<file path="src/rtl/core_dmem_arbiter.sv">
// core_dmem_arbiter: shares one core data memory bus between the load/store
// unit (port 0) and a secondary master (port 1). Once a port's request is
// presented it owns the bus until granted or until it abandons the request,
// so address, data and strobe never change under a pending downstream access.
// Request and response paths are purely combinational (zero added latency).
//
// Build option: define CORE_DMEM_ARB_RR_EN for round-robin arbitration via a
// priority pointer; left undefined, port 0 always wins contention in IDLE.
module core_dmem_arbiter #(
    parameter int ADDR_W = 64,
    parameter int DATA_W = 64
) (
    input  logic                g_clk,
    input  logic                g_resetn,

    input  logic                p0_req,
    input  logic [ADDR_W-1:0]   p0_addr,
    input  logic                p0_wen,
    input  logic [DATA_W/8-1:0] p0_strb,
    input  logic [DATA_W-1:0]   p0_wdata,
    output logic                p0_gnt,
    output logic                p0_err,
    output logic [DATA_W-1:0]   p0_rdata,

    input  logic                p1_req,
    input  logic [ADDR_W-1:0]   p1_addr,
    input  logic                p1_wen,
    input  logic [DATA_W/8-1:0] p1_strb,
    input  logic [DATA_W-1:0]   p1_wdata,
    output logic                p1_gnt,
    output logic                p1_err,
    output logic [DATA_W-1:0]   p1_rdata,

    output logic                m_req,
    output logic [ADDR_W-1:0]   m_addr,
    output logic                m_wen,
    output logic [DATA_W/8-1:0] m_strb,
    output logic [DATA_W-1:0]   m_wdata,
    input  logic                m_gnt,
    input  logic                m_err,
    input  logic [DATA_W-1:0]   m_rdata
);

    localparam int STRB_W = DATA_W / 8;

    typedef enum logic [1:0] {
        ST_IDLE = 2'd0,
        ST_OWN0 = 2'd1,
        ST_OWN1 = 2'd2
    } state_t;

    state_t state_q;
    state_t state_d;
    state_t state_s;      // state as seen by the combinational logic
    logic   prio_s;       // favoured port for IDLE contention
    logic   sel_s;        // selected port index
    logic   sel_vld_s;    // a port is selected and driving the bus
    logic   take_s;       // selected access completes this cycle

`ifdef CORE_DMEM_ARB_RR_EN
    logic prio_q;
    logic prio_d;

    // Priority pointer: after a completed access, favour the other port.
    always_comb begin
        prio_d = prio_q;
        if (take_s) begin
            prio_d = ~sel_s;
        end else begin
            prio_d = prio_q;
        end
    end

    // Priority pointer register, cleared by the synchronous reset.
    always_ff @(posedge g_clk) begin
        if (!g_resetn) begin
            prio_q <= 1'b0;
        end else begin
            prio_q <= prio_d;
        end
    end

    // While reset is held the pointer behaves as its reset value.
    always_comb begin
        prio_s = 1'b0;
        if (g_resetn) begin
            prio_s = prio_q;
        end else begin
            prio_s = 1'b0;
        end
    end
`else
    // Fixed priority: port 0 always favoured.
    always_comb begin
        prio_s = 1'b0;
    end
`endif

    // While reset is held, outputs follow the IDLE rules regardless of state.
    always_comb begin
        state_s = ST_IDLE;
        if (g_resetn) begin
            state_s = state_q;
        end else begin
            state_s = ST_IDLE;
        end
    end

    // Port selection: arbitrate in IDLE, stay locked to the owner otherwise.
    always_comb begin
        sel_s     = 1'b0;
        sel_vld_s = 1'b0;
        case (state_s)
            ST_IDLE: begin
                if (p0_req && p1_req) begin
                    sel_s     = prio_s;
                    sel_vld_s = 1'b1;
                end else if (p1_req) begin
                    sel_s     = 1'b1;
                    sel_vld_s = 1'b1;
                end else if (p0_req) begin
                    sel_s     = 1'b0;
                    sel_vld_s = 1'b1;
                end else begin
                    sel_s     = 1'b0;
                    sel_vld_s = 1'b0;
                end
            end
            ST_OWN0: begin
                // Owner dropping req is an abandon: bus goes quiet at once.
                sel_s     = 1'b0;
                sel_vld_s = p0_req;
            end
            ST_OWN1: begin
                sel_s     = 1'b1;
                sel_vld_s = p1_req;
            end
            default: begin
                sel_s     = 1'b0;
                sel_vld_s = 1'b0;
            end
        endcase
    end

    // A grant only counts when a request is actually on the bus.
    always_comb begin
        take_s = sel_vld_s && m_gnt;
    end

    // Downstream request mux; everything is zero when nothing is selected.
    always_comb begin
        m_req   = 1'b0;
        m_addr  = {ADDR_W{1'b0}};
        m_wen   = 1'b0;
        m_strb  = {STRB_W{1'b0}};
        m_wdata = {DATA_W{1'b0}};
        if (sel_vld_s) begin
            m_req = 1'b1;
            if (sel_s) begin
                m_addr  = p1_addr;
                m_wen   = p1_wen;
                m_strb  = p1_strb;
                m_wdata = p1_wdata;
            end else begin
                m_addr  = p0_addr;
                m_wen   = p0_wen;
                m_strb  = p0_strb;
                m_wdata = p0_wdata;
            end
        end else begin
            m_req = 1'b0;
        end
    end

    // Response routing: gnt/err only to the selected port, rdata broadcast.
    always_comb begin
        p0_gnt   = take_s && !sel_s;
        p1_gnt   = take_s &&  sel_s;
        p0_err   = sel_vld_s && m_err && !sel_s;
        p1_err   = sel_vld_s && m_err &&  sel_s;
        p0_rdata = m_rdata;
        p1_rdata = m_rdata;
    end

    // Ownership next-state: lock an ungranted request, release on grant/abandon.
    always_comb begin
        state_d = state_s;
        case (state_s)
            ST_IDLE: begin
                if (take_s) begin
                    state_d = ST_IDLE;
                end else if (sel_vld_s) begin
                    state_d = sel_s ? ST_OWN1 : ST_OWN0;
                end else begin
                    state_d = ST_IDLE;
                end
            end
            ST_OWN0, ST_OWN1: begin
                if (!sel_vld_s || take_s) begin
                    state_d = ST_IDLE;
                end else begin
                    state_d = state_s;
                end
            end
            default: begin
                state_d = ST_IDLE;
            end
        endcase
    end

    // Ownership state register with synchronous active-low reset.
    always_ff @(posedge g_clk) begin
        if (!g_resetn) begin
            state_q <= ST_IDLE;
        end else begin
            state_q <= state_d;
        end
    end

endmodule

</file>
<file path="config.mk">
export PLATFORM = asap7
export DESIGN_NAME = core_dmem_arbiter
export DESIGN_NICKNAME = d
export VERILOG_FILES = /design/src/rtl/core_dmem_arbiter.sv
export SDC_FILE = /design/constraint.sdc
export NUM_CORES = 1
export LEC_CHECK = 0
export BUFFER_PORTS_ARGS = -buffer_cell BUFx3_ASAP7_75t_R
export CAP_MARGIN = 30
export CORE_AREA = 1.2 1.2 19.8 20
export CORNER = TC
export DETAILED_ROUTE_END_ITERATION = 12
export DIE_AREA = 0 0 21 21.2
export PLACE_DENSITY_LB_ADDON = 0.05
export SYNTH_ARGS = -nofsm -noshare
export SYNTH_HDL_FRONTEND = slang
export SYNTH_SLANG_ARGS = --single-unit
</file>
<file path="constraint.sdc">
# times in ps, capacitances in fF
create_clock -name g_clk -period 610 [get_ports g_clk]
set_clock_uncertainty 10 [all_clocks]
set_input_delay 183 -clock g_clk [delete_from_list [all_inputs] [get_ports g_clk]]
set_output_delay 183 -clock g_clk [all_outputs]
set_load 2 [all_outputs]
</file>
<file path="asap7_excerpts/config.mk">
# From asap7/config.mk (excerpt)
# A value set with ?= is a default, which the design's own settings replace.
export DONT_USE_CELLS          = *x1p*_ASAP7* *xp*_ASAP7*
export DONT_USE_CELLS          += SDF* ICG*
export IO_PLACER_H             ?= M4
export IO_PLACER_V             ?= M5
export PLACE_DENSITY ?= 0.60
export MIN_ROUTING_LAYER       ?= M2
export MIN_CLK_ROUTING_LAYER   ?= M4
export MAX_ROUTING_LAYER       ?= M7
</file>
<file path="asap7_excerpts/tech.lef">
# From asap7/lef/asap7_tech_1x_201209.lef (excerpt)
LAYER M2
  TYPE ROUTING ;
  DIRECTION HORIZONTAL ;
  WIDTH 0.018 ;
  PITCH 0.045 0.036 ;
END M2
LAYER M3
  TYPE ROUTING ;
  DIRECTION VERTICAL ;
  PITCH 0.036 ;
  WIDTH 0.018 ;
END M3
LAYER M4
  TYPE ROUTING ;
  DIRECTION HORIZONTAL ;
  PITCH 0.048 ;
  WIDTH 0.024 ;
END M4
LAYER M5
  TYPE ROUTING ;
  DIRECTION VERTICAL ;
  PITCH 0.048 ;
  WIDTH 0.024 ;
END M5
LAYER M6
  TYPE ROUTING ;
  DIRECTION HORIZONTAL ;
  PITCH 0.064 ;
  WIDTH 0.032 ;
END M6
LAYER M7
  TYPE ROUTING ;
  DIRECTION VERTICAL ;
  PITCH 0.064 ;
  WIDTH 0.032 ;
  TYPE ROUTING ;
  DIRECTION VERTICAL ;
END M7
# From asap7/lef/asap7sc7p5t_28_R_1x_220121a.lef (excerpt)
SITE asap7sc7p5t
  CLASS CORE ;
  SIZE 0.054 BY 0.270 ;
END asap7sc7p5t
</file>
<file path="asap7_excerpts/setRC.tcl">
# From asap7/setRC.tcl (excerpt)
# kohm/um and fF/um, for estimates until the routed wires are extracted.
set_layer_rc -layer M2 -resistance 4.62311E-02 -capacitance 1.84542E-01
set_layer_rc -layer M3 -resistance 3.63251E-02 -capacitance 1.53955E-01
set_layer_rc -layer M4 -resistance 2.03083E-02 -capacitance 1.89434E-01
set_layer_rc -layer M5 -resistance 1.93005E-02 -capacitance 1.71593E-01
set_layer_rc -layer M6 -resistance 1.18619E-02 -capacitance 1.76146E-01
set_layer_rc -layer M7 -resistance 1.25311E-02 -capacitance 1.47030E-01
set_wire_rc -signal -resistance 3.23151E-02 -capacitance 1.73323E-01
set_wire_rc -clock -resistance 5.13971E-02 -capacitance 1.44549E-01
</file>
<file path="asap7_excerpts/cells.lib">
/* Parts of the Liberty data used for synthesis and timing (excerpt, values as in the source). It
   holds, for a selection of cell families, the type with the most instances after synthesis of run
   1. Some cells of the worst setup path after synthesis of run 1 are included. Some of that path's
   arcs have their delay table, with only the index points near the path's slews and loads. Of an
   arc's conditions, only those that set its delay on the path are kept. The other tables are
   samples, cut to their first index points. All files have the units and conditions of the first.
   Other cells, attributes and tables are omitted. */
/* asap7/lib/NLDM/asap7sc7p5t_AO_RVT_TT_nldm_211120.lib.gz */
library (asap7sc7p5t_AO_RVT_TT_nldm_211120) {
  delay_model : table_lookup;
  capacitive_load_unit (1,ff);
  leakage_power_unit : "1pW";
  time_unit : "1ps";
  voltage_unit : "1V";
  input_threshold_pct_fall : 50;
  input_threshold_pct_rise : 50;
  nom_temperature : 25;
  nom_voltage : 0.7;
  output_threshold_pct_fall : 50;
  output_threshold_pct_rise : 50;
  slew_lower_threshold_pct_fall : 10;
  slew_lower_threshold_pct_rise : 10;
  slew_upper_threshold_pct_fall : 90;
  slew_upper_threshold_pct_rise : 90;
  operating_conditions (PVT_0P7V_25C) {
    process : 1;
    temperature : 25;
    voltage : 0.7;
  }
  lu_table_template (delay_template_7x7_x1) {
    variable_1 : input_net_transition;
    variable_2 : total_output_net_capacitance;
  }
  cell (AO221x1_ASAP7_75t_R) {
    area : 0.1458;
    pin (Y) {
      direction : output;
      function : "(A1 * A2) + (B1 * B2) + (C)";
      timing () {
        related_pin : "C";
        timing_sense : positive_unate;
        timing_type : combinational;
        when : "(A1 * !A2 * B1 * !B2)";
        cell_fall (delay_template_7x7_x1) {
          index_1 ("5, 10");
          index_2 ("0.72, 1.44");
          values ( \
            "29.3357, 32.9187", \
            "30.5744, 34.1732" \
          );
        }
      }
    }
    pin (A1) {
      direction : input;
      capacitance : 0.47191;
    }
    pin (A2) {
      direction : input;
      capacitance : 0.437606;
    }
    pin (B1) {
      direction : input;
      capacitance : 0.517836;
    }
    pin (B2) {
      direction : input;
      capacitance : 0.484954;
    }
    pin (C) {
      direction : input;
      capacitance : 0.481658;
    }
  }
}
/* asap7/lib/NLDM/asap7sc7p5t_INVBUF_RVT_TT_nldm_220122.lib.gz */
library (asap7sc7p5t_INVBUF_RVT_TT_nldm_211120) {
  lu_table_template (delay_template_7x7_x1) {
    variable_1 : input_net_transition;
    variable_2 : total_output_net_capacitance;
  }
  power_lut_template (power_template_7x7_x1) {
    variable_1 : input_transition_time;
    variable_2 : total_output_net_capacitance;
  }
  cell (BUFx12f_ASAP7_75t_R) {
    area : 0.26244;
    pin (Y) {
      direction : output;
      function : "A";
      timing () {
        related_pin : "A";
        timing_sense : positive_unate;
        timing_type : combinational;
        cell_fall (delay_template_7x7_x1) {
          index_1 ("10, 20, 40");
          index_2 ("11.52, 23.04, 46.08");
          values ( \
            "20.4883, 24.4453, 31.4325", \
            "23.9807, 27.9103, 34.9016", \
            "30.0249, 34.0631, 41.1239" \
          );
        }
      }
    }
    pin (A) {
      direction : input;
      capacitance : 2.34288;
    }
  }
  cell (BUFx2_ASAP7_75t_R) {
    area : 0.0729;
    leakage_power () {
      value : 136.426;
    }
    pin (Y) {
      direction : output;
      function : "A";
      internal_power () {
        related_pin : "A";
        rise_power (power_template_7x7_x1) {
          index_1 ("5, 10");
          index_2 ("1.44, 2.88");
          values ( \
            "0.173793, 0.182104", \
            "0.170148, 0.177769" \
          );
        }
      }
    }
    pin (A) {
      direction : input;
      capacitance : 0.534279;
    }
  }
  cell (BUFx6f_ASAP7_75t_R) {
    area : 0.1458;
    pin (Y) {
      direction : output;
      function : "A";
      timing () {
        related_pin : "A";
        timing_sense : positive_unate;
        timing_type : combinational;
        cell_rise (delay_template_7x7_x1) {
          index_1 ("5, 10, 20");
          index_2 ("2.88, 5.76");
          values ( \
            "14.6889, 17.1104", \
            "16.4199, 18.8364", \
            "19.7255, 22.1322" \
          );
        }
        cell_fall (delay_template_7x7_x1) {
          index_1 ("10, 20, 40");
          index_2 ("2.88, 5.76");
          values ( \
            "17.6858, 19.9362", \
            "21.2604, 23.4789", \
            "27.2737, 29.6023" \
          );
        }
      }
    }
    pin (A) {
      direction : input;
      capacitance : 1.20287;
    }
  }
  cell (INVx2_ASAP7_75t_R) {
    area : 0.05832;
    pin (Y) {
      direction : output;
      function : "!A";
      timing () {
        related_pin : "A";
        timing_sense : negative_unate;
        timing_type : combinational;
        cell_fall (delay_template_7x7_x1) {
          index_1 ("5, 10, 20");
          index_2 ("1.44, 2.88");
          values ( \
            "5.72438, 8.12161", \
            "7.30973, 9.83937", \
            "9.59509, 12.9774" \
          );
        }
      }
    }
    pin (A) {
      direction : input;
      capacitance : 1.19281;
    }
  }
}
/* asap7/lib/NLDM/asap7sc7p5t_OA_RVT_TT_nldm_211120.lib.gz */
library (asap7sc7p5t_OA_RVT_TT_nldm_211120) {
  lu_table_template (delay_template_7x7_x1) {
    variable_1 : input_net_transition;
    variable_2 : total_output_net_capacitance;
  }
  power_lut_template (power_template_7x7_x1) {
    variable_1 : input_transition_time;
    variable_2 : total_output_net_capacitance;
  }
  cell (OA21x2_ASAP7_75t_R) {
    area : 0.10206;
    leakage_power () {
      value : 177.822;
    }
    pin (Y) {
      direction : output;
      function : "(A1 * B) + (A2 * B)";
      timing () {
        related_pin : "B";
        timing_sense : positive_unate;
        timing_type : combinational;
        when : "(A1 * !A2)";
        cell_fall (delay_template_7x7_x1) {
          index_1 ("5, 10, 20");
          index_2 ("1.44, 2.88");
          values ( \
            "16.9089, 19.8966", \
            "18.7101, 21.695", \
            "22.3075, 25.2924" \
          );
        }
      }
      internal_power () {
        related_pin : "B";
        when : "(!A1 * A2)";
        rise_power (power_template_7x7_x1) {
          index_1 ("5, 10, 20");
          index_2 ("1.44, 2.88");
          values ( \
            "0.171632, 0.179926", \
            "0.167973, 0.176017", \
            "0.163838, 0.167562" \
          );
        }
      }
    }
    pin (A1) {
      direction : input;
      capacitance : 0.554684;
    }
    pin (A2) {
      direction : input;
      capacitance : 0.584891;
    }
    pin (B) {
      direction : input;
      capacitance : 0.572654;
    }
  }
}
/* asap7/lib/NLDM/asap7sc7p5t_SIMPLE_RVT_TT_nldm_211120.lib.gz */
library (asap7sc7p5t_SIMPLE_RVT_TT_nldm_211120) {
  cell (AND3x1_ASAP7_75t_R) {
    area : 0.08748;
    leakage_power () {
      value : 100.76;
    }
    pin (Y) {
      direction : output;
      function : "(A * B * C)";
    }
    pin (A) {
      direction : input;
      capacitance : 0.589755;
    }
    pin (B) {
      direction : input;
      capacitance : 0.553015;
    }
    pin (C) {
      direction : input;
      capacitance : 0.55229;
    }
  }
}
</file>
Word-level counts from Yosys, hierarchy flattened
Cells that the tools add are included.

storage, ports and cells
  flip-flop bits (word level) = 2
  output and inout port bits = 270
  input bits = 344
  word-level logic and storage cells = 37

operators by class
  reduce and logical (&&, ||, !) cells = 12
  multiplexer cells = 22
  equality and inequality tests = 2

operators by type and width
  cell                                                              count
  64-bit 2-to-1 mux                                                 4
  8-bit 2-to-1 mux                                                  2
  2-bit 2-to-1 mux                                                  5
  1-bit 2-to-1 mux                                                  8
  1-bit logical AND                                                 7
  2-bit case mux with 2 select lines                                1
  1-bit case mux with 3 select lines                                1
  2-bit by 1-bit == test with 1-bit output (second input constant)  1
  2-bit == test (second input constant)                             1
  1-bit logical NOT                                                 2
  2-bit logical NOT                                                 1
  1-bit case mux with 2 select lines                                1
  2-bit OR reduction                                                1
  1-bit logical OR                                                  1

Depth between registers and ports, before layout
Gate-level depths: netlist of run 1.

  word-level depth = 8
  mapped depth = 8
  mapped depth without buffers = 4

Least setup slack after synthesis of run 1
No wires, ideal clock.

  path kind = input-to-output
  start = input g_resetn
  end = output m_addr[0]
  arrival = 335.8 ps
  setup slack = 81.2 ps
  cell stages on the path = 8
  cell sequence = BUFx6f -> INVx2 -> OA21x2 -> AO221x1 -> BUFx6f -> BUFx12f -> BUFx6f -> OA21x2

on the way
  longest elaborated chain between the ends = 5
  elaborated cells between the ends (all ways) = 8

RTL lines
  item                                                       RTL line  text
  from (decl)                                                14        input logic g_resetn,
  2-bit 2-to-1 mux *                                         102       if (g_resetn) begin
  2-bit == test / 2-bit logical NOT (equally long branches)  113       case (state_s)
  1-bit case mux with 2 select lines                         113
  64-bit 2-to-1 mux                                          159       if (sel_s) begin
  64-bit 2-to-1 mux *                                        157       if (sel_vld_s) begin
  to (decl)                                                  35        output logic [ADDR_W-1:0] m_addr,

Every way passes the cells marked *; elsewhere a longest branch is shown, timed or not.

Final worst setup path of run 1
  start = input p0_req
  end = output m_addr[42]

on the way
  longest elaborated chain between the ends = 5
  elaborated cells between the ends (all ways) = 9

RTL lines
  item                                                                            RTL line  text
  from (decl)                                                                     16        input logic p0_req,
  1-bit 2-to-1 mux / 1-bit logical AND (equally long branches)                    121, 115
  1-bit 2-to-1 mux, on equally long branches                                      118, 115
  1-bit 2-to-1 mux / 1-bit case mux with 2 select lines (equally long branches)   115, 113
  1-bit case mux with 3 select lines / 64-bit 2-to-1 mux (equally long branches)  113, 159
  64-bit 2-to-1 mux *                                                             157

Marks and branches as above.

Use of the excerpt's cells after synthesis of run 1
cells by type
  library cell     count  total area (um2)
  OA21x2           276    28.169
  BUFx2            186    13.559
  AND3x1           139    12.160
  BUFx6f           9      1.312
  BUFx12f          2      0.525
  AO221x1          1      0.146
  INVx2            1      0.058
  other types (9)  23     2.449
  total            637    58.378

Cell delays on the worst setup path before layout of run 1
No wires, ideal clock.

start of the path
  path kind = input-to-output
  arrival at the input port = 183.0 ps

arc by arc
  library cell  pins  edges       slew at the input (ps)  fanout  output load (fF)  arc delay (ps)  output arrival (ps)
  BUFx6f        A->Y  rise->rise  0.0                     7       5.57              15.2            198.2
  INVx2         A->Y  rise->fall  12.5                    1       0.57              6.2             204.4
  OA21x2        B->Y  fall->fall  5.3                     1       0.48              15.0            219.5
  AO221x1       C->Y  fall->fall  8.1                     1       1.20              32.5            252.0
  BUFx6f        A->Y  fall->fall  15.6                    7       5.64              21.8            273.8
  BUFx12f       A->Y  fall->fall  11.2                    10      11.84             21.0            294.8
  BUFx6f        A->Y  fall->fall  12.4                    10      5.65              20.7            315.5
  OA21x2        B->Y  fall->fall  11.1                    1       2.00              20.3            335.8

at the end point
  arrival = 335.8 ps
  data required time = 417.0 ps
  setup slack = 81.2 ps

==> metrics.yaml, run 1 <==
clock_path_buffers: 2
insertion_delay_ps: 43
largest_register_ffs: 2
max_stage_delay_ps: 48
fin_nets: 1217
rsz0062_at_grt: "false"
yosysWarnings: 1
grt-ovfl-total: 0
busiest_layer: "M2"
worstHoldPathType: "flop to flop"
use_m2: 0.134
grt_pass1_vias: 6443
path_max_fanout: 77
crit_arrival_ps: 410
rrSetupSlack_ps: 476
status: "finished, final reports clean"
cap_violations: 0
finalCriticalPeriod_ps: 603
grt_pass1_wl_mm: 4.09
dpl.hpwl_mm: 2.29
power.internal_uw: 137
drtIter0Drc: 144
synth_area_leaders: "OA21x2 48%, BUFx2 23%, AND3x1 21%"
crit_slowest_cell: "AND3x1"
die_w_um: 21
cts.reportedPaths.clkPinSlew_ps: 9
rows: 69
gp_congestion: 0.554
seqPwrFrac: 0.020
power.leakage_nw: 90.9
clock-sinks: 2
grt_use_total: 0.0737
antenna_left: 0
synth_area_um2: 58.4
vias_per_cell: 6.83
timing.fmax_ghz: 1.66
grt_max_degree: 78
seq_area_frac_synth: 0.00999
path_cells: "BUFx3 -> INVx2 -> AO22x2 -> BUFx24 -> AND3x1 -> OA21x2 -> BUFx3"
crit_type: "primary input to output pin"
peakVddDrop_mv: 0.453
switchingPower_uw: 74.7
cts_buffers: 3
synth_flop_cell: "DFFHQNx1"
min_period_over_period: 0.988
timing.rr.end: "state_q[1]$_SDFF_PN0_"
synth_common_cells: "276 x OA21x2, 186 x BUFx2, 139 x AND3x1"
hold_depth: 1
cp.buffers_inverters: 4
cts_root_buffer: "BUFx4"
drc: 0
combPwrFrac: 0.929
cp_common_cell: "BUFx3"
cts_setup_buffers: 0
top_regs: "state_q (2)"
grtUsagem4: 0.0632
drive_gt1_frac: 0.827
ys_async_sr_fraction: 0
portBuffers: 421
worst_pin_slew_ps: 151
diodes: 0
wl_mm: 2.93
htreeDepth: 1
slew_headroom: 0.529
crit_family: "buffers and inverters"
core_um2: 345
yosysUniqueCellTypes: 16
place_inst: 1006
yosysTopAreaCell: "OA21x2"
sw_frac_of_total: 0.352
clkPwrFrac: 0.051
rr_startpoint: "state_q[0]$_SDFF_PN0_"
syn_to_final_growth_pct: 48.5
chipHeight_um: 21.2
top_register: "state_q"
worstPathRequired_ps: 417
yosysMostFrequentCell: "OA21x2"
syn_nets: 981
dr_total_vias: 6889
start_kind: "primary input"
power_density_nw_per_um2: 2450
hold_end: "state_q[0]$_SDFF_PN0_"
worstSetupEndpointType: "output pin"
initial_utilization: 0.169
ys_seq_elements: 2
reg2reg_depth: 2
cts_tree: "done"
syn_inst: 637
fin_setup_tns_ps: 0
drt-pass1-iter-count: 4
worst_hold_startpoint: "state_q[1]$_SDFF_PN0_"
yosysTopAreaCellShare: 0.483
final_cells: 1009
use_m3: 0.116
io_pins: 614
dieArea_um2: 445
finalSetupViolations: 0
drv_slew: 0
hold_viol_final: 0
avgRoutedWirePerCell_um: 2.90
syn_area_per_cell_um2: 0.0916
ctsHoldBuffers: 0
## worst max path at each step
stage	from	endpoint	slack (ps)	cells after the start
final	p0_req	m_addr[42]	7	7
after floorplan	g_resetn	m_addr[0]	81	8
after global routing	p0_req	m_addr[42]	2	7
after detailed placement	g_resetn	m_addr[11]	39	7
after global placement	p0_req	m_addr[42]	38	7
after CTS	p0_req	m_addr[42]	38	7
## timing repair
| item | 4_1_cts | 5_1_grt |
|---|---|---|
| endpoints found under the setup margin | 0 | 1 |
| hold endpoints to repair | 0 | 0 |
| resized for setup | 0 | 1 |
## worst reg2reg max path: cells and delay by family (launching register included)
kind / cells / stage delay (ps)
flip-flops: 1 / 57
AND/OR/NAND/NOR: 1 / 33
AO/OA/AOI/OAI: 1 / 22
## final cells by class
type,instances,area [um^2]
repair buffers,436,40.1
flip-flops and latches,2,0.583
clock buffers,3,0.306
well taps,138,4.02
fillers,1714,258
inverters,5,0.248
multi-input cells,425,41.5
## cells in the final DEF (no fill, tap or decap)
cell | synthesis | layout
AND3x1 | 139 | 139
AND4x1 | 4 | 4
DFFHQNx1 | 2 | 2
BUFx24 | 0 | 4
BUFx3 | 7 | 426
OA21x2 | 276 | 276
AO221x2 | 0 | 1
BUFx4 | 0 | 3
AO22x2 | 1 | 1
BUFx6f | 9 | 3
INVx2 | 1 | 2
AOI22x1 | 1 | 1
NAND2x1 | 2 | 2
INVx1 | 4 | 3
BUFx10 | 0 | 3
AND2x2 | 1 | 1
## per-stage QoR
| step | instance area (um^2) | utilization | power, mW | worst slack (ps) | hold slack [ps] |
|---|---|---|---|---|---|
| floorplan | 58.4 | - | 0.134 | 81.2 | 46.9 |
| global placement | 86.4 | 0.250 | 0.205 | 38.4 | 54.7 |
| detailed placement | 86.4 | 0.250 | 0.203 | 38.9 | 52.0 |
| CTS | 86.7 | 0.251 | 0.215 | 37.9 | 52.0 |
| global route | 86.7 | 0.251 | 0.222 | 2.45 | 53.2 |
| finish | 86.7 | 0.251 | 0.212 | 7.42 | 51.7 |
## metal layers
metal	up-vias	wire [um]
M5	74	378
M6	2	41
M4	375	531
M3	588	1050
M1	2599	-
M2	3251	922
M7	-	0
## cell families after synthesis
logic type	synth area share
buffers and inverters	0.280
AOI/OAI and AO/OA	0.490
and+or+nand+nor	0.220
DFF	0.00999
## power by group through the flow
stage	Clock (mW)	Combinational (mW)	Sequential (mW)
after CTS	0.0109	0.200	0.00420
final	0.0108	0.197	0.00420
after global placement	0	0.201	0.00429
after detailed placement	0	0.199	0.00428
after global routing	0.0115	0.206	0.00420
after floorplan	0	0.129	0.00425
(Power assumes the default switching activity.)
==> run 2, diff against run 1 <==
--- a/config.mk
+++ b/config.mk
@@ -5,12 +5,13 @@
 export SDC_FILE = /design/constraint.sdc
 export NUM_CORES = 1
 export LEC_CHECK = 0
+export ABC_AREA = 1
 export BUFFER_PORTS_ARGS = -buffer_cell BUFx3_ASAP7_75t_R
 export CAP_MARGIN = 30
-export CORE_AREA = 1.2 1.2 19.8 20
+export CORE_AREA = 1.2 1.2 20 20.2
 export CORNER = TC
 export DETAILED_ROUTE_END_ITERATION = 12
-export DIE_AREA = 0 0 21 21.2
+export DIE_AREA = 0 0 21.2 21.4
 export PLACE_DENSITY_LB_ADDON = 0.05
 export SYNTH_ARGS = -nofsm -noshare
 export SYNTH_HDL_FRONTEND = slang
==> run 2 against run 1 <==
Compared with the run above: worst setup slack better by 12 ps; clock power about the same; combinational power up 12%; via count down 7.0%; routed wire length down 13%; core utilization up 5.0 points; largest power group unchanged; critical path depth up 1; final cell count up 15%.
==> metrics.yaml, run 2 <==
status: "finished, final reports clean"
combPwrFrac: 0.936
worstHoldPathType: "flop to flop"
avgRoutedWirePerCell_um: 2.20
post_dp_cell_area_um2: 105
power_density_nw_per_um2: 2240
use_m3: 0.0856
grtUsagem4: 0.0630
diodes: 0
fin_setup_tns_ps: 0
final_cell_mix: "437 x BUFx3, 140 x OAI21x1, 138 x INVx1, 132 x NOR2x2, 70 x AND2x4"
dpl.hpwl_mm: 2.34
peakVddDrop_mv: 0.311
worstSetupStartpoint: "g_resetn"
rows: 69
synth_area_um2: 78.2
yosysTopAreaCell: "NOR2x2"
start_kind: "primary input"
grt_use_total: 0.0664
cts.reportedPaths.clkPinSlew_ps: 9
drtIter0Drc: 36
hold_viol_final: 0
rrSetupSlack_ps: 379
clkPwrFrac: 0.046
busiest_layer: "M2"
syn_area_per_cell_um2: 0.105
fin_total_pwr_uw: 236
initial_utilization: 0.224
min_period_over_period: 0.968
io_pins: 614
cp.buffers_inverters: 4
synth_flop_cell: "DFFHQNx1"
cap_violations: 0
path_cells: "BUFx3 -> INVx2 -> OAI21x1 -> NAND2x2 -> BUFx24 -> OAI21x1 -> NOR2x2 -> BUFx3"
cts_root_buffer: "BUFx4"
dr_total_vias: 6404
synth_area_leaders: "NOR2x2 25%, OAI21x1 21%, AND2x4 13%"
antenna_left: 0
reg2reg_depth: 6
finalCriticalPeriod_ps: 590
crit_family: "buffers and inverters"
final_common_cell: "BUFx3"
cts_tree: "done"
wl_mm: 2.55
grt-ovfl-total: 0
crit_arrival_ps: 397
chipHeight_um: 21.4
cts_setup_buffers: 0
drt-pass1-iter-count: 2
grt_pass1_vias: 6534
largest_register_ffs: 2
core_um2: 349
rsz0062_at_grt: "false"
power.leakage_nw: 103
max_stage_delay_ps: 35
worst-path-stages: 8
switchingPower_uw: 107
syn_inst: 742
critPathCapture: "m_addr[44]"
timing.rr.end: "state_q[1]$_SDFF_PN0_"
die_w_um: 21.2
path_max_fanout: 41
yosysWarnings: 1
vias_per_cell: 5.53
use_m2: 0.126
crit_type: "primary input to output pin"
stdcell_area_um2: 105
drc: 0
rr_startpoint: "state_q[0]$_SDFF_PN0_"
yosysTopAreaCellShare: 0.246
seq_area_frac_synth: 0.00746
gp_congestion: 0.549
top_regs: "state_q (2)"
slew_headroom: 0.582
clock-sinks: 2
worstPathRequired_ps: 417
portBuffers: 421
insertion_delay_ps: 43
synth_common_cells: "140 x OAI21x1, 138 x INVx1, 134 x BUFx2"
timing.fmax_ghz: 1.69
drive_gt1_frac: 0.711
drv_slew: 0
ys_async_sr_fraction: 0
dieArea_um2: 454
power.internal_uw: 129
clock_path_buffers: 2
grt_max_degree: 42
syn_to_final_growth_pct: 34.4
seqPwrFrac: 0.018
ys_seq_elements: 2
fin_nets: 1367
ctsHoldBuffers: 0
crit_slowest_cell: "OAI21x1"
cts_resized: 0
yosysUniqueCellTypes: 17
worstSetupEndpointType: "output pin"
grt_pass1_wl_mm: 3.77
finalSetupViolations: 0
htreeDepth: 1
sw_frac_of_total: 0.454
worst_pin_slew_ps: 134
cts_buffers: 3
syn_nets: 1086
top_register: "state_q"
yosysMostFrequentCell: "OAI21x1"
==> run 2: cell count changes in the layout (fill, tap and decap cells not counted), sizes merged <==
cell / change
BUF: +14
NAND3: +1
AOI22: -1
NAND2: +2
AO22: -1
AO221: -1
AND2: +136
AND3: -137
OA21: -276
INV: +134
NOR2: +142
OAI21: +140
AND4: -4
OR3: +1
==> run 2: stage by stage <==
stage                     hold slack [ps]  setup slack [ps]  cells   util
after floorplan                      61.5              72.9    742      -
after global placement               68.2              28.6   1156  0.300
after detailed placement             67.0              28.7   1156  0.300
after CTS                            67.2              28.6   1159  0.301
after global routing                 74.9              9.72   1159  0.301
final                                70.3              19.8   1159  0.301
==> run 2: how the worst min path moves through the flow <==
stage                          start                    end  cells past startpoint
2_1_floorplan  state_q[1]$_SDFF_PN0_  state_q[0]$_SDFF_PN0_                      2
3_5_place_dp   state_q[1]$_SDFF_PN0_  state_q[0]$_SDFF_PN0_                      2
3_3_place_gp   state_q[1]$_SDFF_PN0_  state_q[0]$_SDFF_PN0_                      2
4_1_cts        state_q[1]$_SDFF_PN0_  state_q[0]$_SDFF_PN0_                      2
6_report       state_q[1]$_SDFF_PN0_  state_q[0]$_SDFF_PN0_                      2
5_1_grt        state_q[1]$_SDFF_PN0_  state_q[0]$_SDFF_PN0_                      2
==> run 2: power by group through the flow <==
stage | Combinational [mW] | Sequential [mW] | Clock [mW]
after global placement | 0.225 | 0.00434 | 0
after floorplan | 0.160 | 0.00432 | 0
final | 0.221 | 0.00426 | 0.0108
after CTS | 0.224 | 0.00425 | 0.0110
after detailed placement | 0.224 | 0.00434 | 0
after global routing | 0.232 | 0.00427 | 0.0115
==> run 2: cell type report <==
class | count | area, um^2
multi-input combinational | 427 | 53.6
tap | 138 | 4.02
inverter | 139 | 6.09
clock buffer | 3 | 0.306
timing repair buffer | 450 | 40.5
fill | 1789 | 244
sequential | 2 | 0.583
==> run 2: cell families after synthesis <==
kind of cell	after synthesis	synth area share
buf+inv	313	0.308
simple gates	287	0.476
compound gates	140	0.209
flops	2	0.00746
==> run 2: worst reg2reg max path, stage delays in order (launching register included) <==
cell	delay [ps]
DFFHQNx1	63
OAI21x1	32
OAI21x1	21
BUFx6f	26
BUFx3	37
NAND2x1	23
NOR2x1	14
==> run 2: layer usage <==
metal  vias to the layer above  routed length (um)
M1                        2615                   -
M2                        2803                 828
M4                         332                 508
M7                           -                   1
M6                           6                  87
M5                         121                 384
M3                         527                 741
==> run 3, diff against run 2 <==
--- a/config.mk
+++ b/config.mk
@@ -12,7 +12,7 @@
 export CORNER = TC
 export DETAILED_ROUTE_END_ITERATION = 12
 export DIE_AREA = 0 0 21.2 21.4
-export PLACE_DENSITY_LB_ADDON = 0.05
+export PLACE_DENSITY = 0.52
 export SYNTH_ARGS = -nofsm -noshare
 export SYNTH_HDL_FRONTEND = slang
 export SYNTH_SLANG_ARGS = --single-unit
==> run 3 against run 2 <==
Compared with the run above: register-to-register slack got worse by 7 ps; non-clock buffer count up 5; power grew 0.13%; combinational power about the same; global-route usage decreased by 0.39 points; first-iteration DRC count shrank 33%; critical path depth grew 1; routed wire length down 5.6%.
==> metrics.yaml, run 3 (synthesis results as in run 2) <==
stdcell_area_um2: 105
power_density_nw_per_um2: 2240
cts_root_buffer: "BUFx4"
status: "finished, final reports clean"
drc: 0
rows: 69
drv_slew: 0
final_common_cell: "BUFx3"
largest_register_ffs: 2
fin_total_pwr_uw: 236
crit_arrival_ps: 393
wl_mm: 2.41
cts_tree: "done"
syn_to_final_growth_pct: 34.7
n_fill_cell: 1684
path_max_fanout: 22
cts_buffers: 3
dieArea_um2: 454
final_cell_mix: "439 x BUFx3, 140 x OAI21x1, 138 x INVx1, 132 x NOR2x2, 70 x AND2x4"
portBuffers: 421
dr_total_vias: 6498
chipHeight_um: 21.4
core_um2: 349
grt_use_total: 0.0625
dpl.hpwl_mm: 2.23
cts_resized: 0
insertion_delay_ps: 43
die_w_um: 21.2
drt-pass1-iter-count: 4
vias_per_cell: 5.58
diodes: 0
drive_gt1_frac: 0.712
cts.reportedPaths.clkPinSlew_ps: 9
worstPathRequired_ps: 417
finalSetupViolations: 0
min_period_over_period: 0.961
timing.fmax_ghz: 1.71
fin_setup_tns_ps: 0
avgRoutedWirePerCell_um: 2.07
finalCriticalPeriod_ps: 586
ctsHoldBuffers: 0
initial_utilization: 0.224
place_inst: 1161
grt_max_degree: 24
antenna_left: 0
htreeDepth: 1
hold_viol_final: 0
cap_violations: 0
slew_headroom: 0.785
cts_setup_buffers: 0
post-route-util: 0.302
start_kind: "primary input"
io_pins: 614
top_regs: "state_q (2)"
clock_path_buffers: 2
peakVddDrop_mv: 0.452
top_register: "state_q"
power.leakage_nw: 103
worstHoldPathType: "flop to flop"
rsz0062_at_grt: "false"
grt-ovfl-total: 0
fin_nets: 1372
drtIter0Drc: 24
crit_type: "primary input to output pin"
grt_pass1_vias: 6572
gp_congestion: 0.576
grt_pass1_wl_mm: 3.63
worstSetupEndpointType: "output pin"
final_cells: 1164
clock-sinks: 2
post_dp_cell_area_um2: 105
worst_pin_slew_ps: 68.7
-- run 3: stage by stage --
stage	setup WS, ps	hold WS (ps)
3_5_place_dp	27.0	66.1
6_report	23.8	65.4
5_1_grt	14.1	70.2
2_1_floorplan	72.9	61.5
4_1_cts	26.8	66.7
3_3_place_gp	29.7	67.1
-- run 3: critical path, cell delays in order --
cell     delay (ps)
BUFx3            17
INVx2            11
OAI21x1          14
OAI21x1          22
BUFx6f           30
BUFx6f           40
AND2x4           26
NOR2x2           10
BUFx3            20
-- run 3: path summary, 6_finish.rpt --
| path | startpoint | endpoint | slack [ps] | depth (start not counted) |
|---|---|---|---|---|
| max | g_resetn | m_addr[21] | 24 | 9 |
| min | state_q[1]$_SDFF_PN0_ | state_q[0]$_SDFF_PN0_ | 65 | 2 |
| max reg2reg | state_q[1]$_SDFF_PN0_ | state_q[1]$_SDFF_PN0_ | 372 | 7 |
| min reg2reg | state_q[1]$_SDFF_PN0_ | state_q[0]$_SDFF_PN0_ | 65 | 2 |
-- run 3: layout make-up --
type,count,area (um^2),area share
well taps,138,4.02,0.0382
clock buffers,3,0.306,0.00291
flip-flops and latches,2,0.583,0.00554
repair buffers,455,40.7,0.387
inverters,139,6.09,0.0579
multi-input cells,427,53.5,0.508
-- run 3: report_power, final --
group | total (mW) | switching (mW) | leakage (nW) | internal, mW
registers | 0.00425 | 0.000171 | 0.445 | 0.00408
clock network | 0.0109 | 0.00224 | 0.358 | 0.00869
logic | 0.221 | 0.105 | 102 | 0.116
total | 0.236 | 0.108 | 103 | 0.128
-- run 3: routing by layer --
metal / wire length, um / global-route usage
M5: 253 / 0.0322
M2: 765 / 0.121
M7: 0 / 0
M4: 505 / 0.0558
M3: 813 / 0.0943
M6: 70 / 0.0174
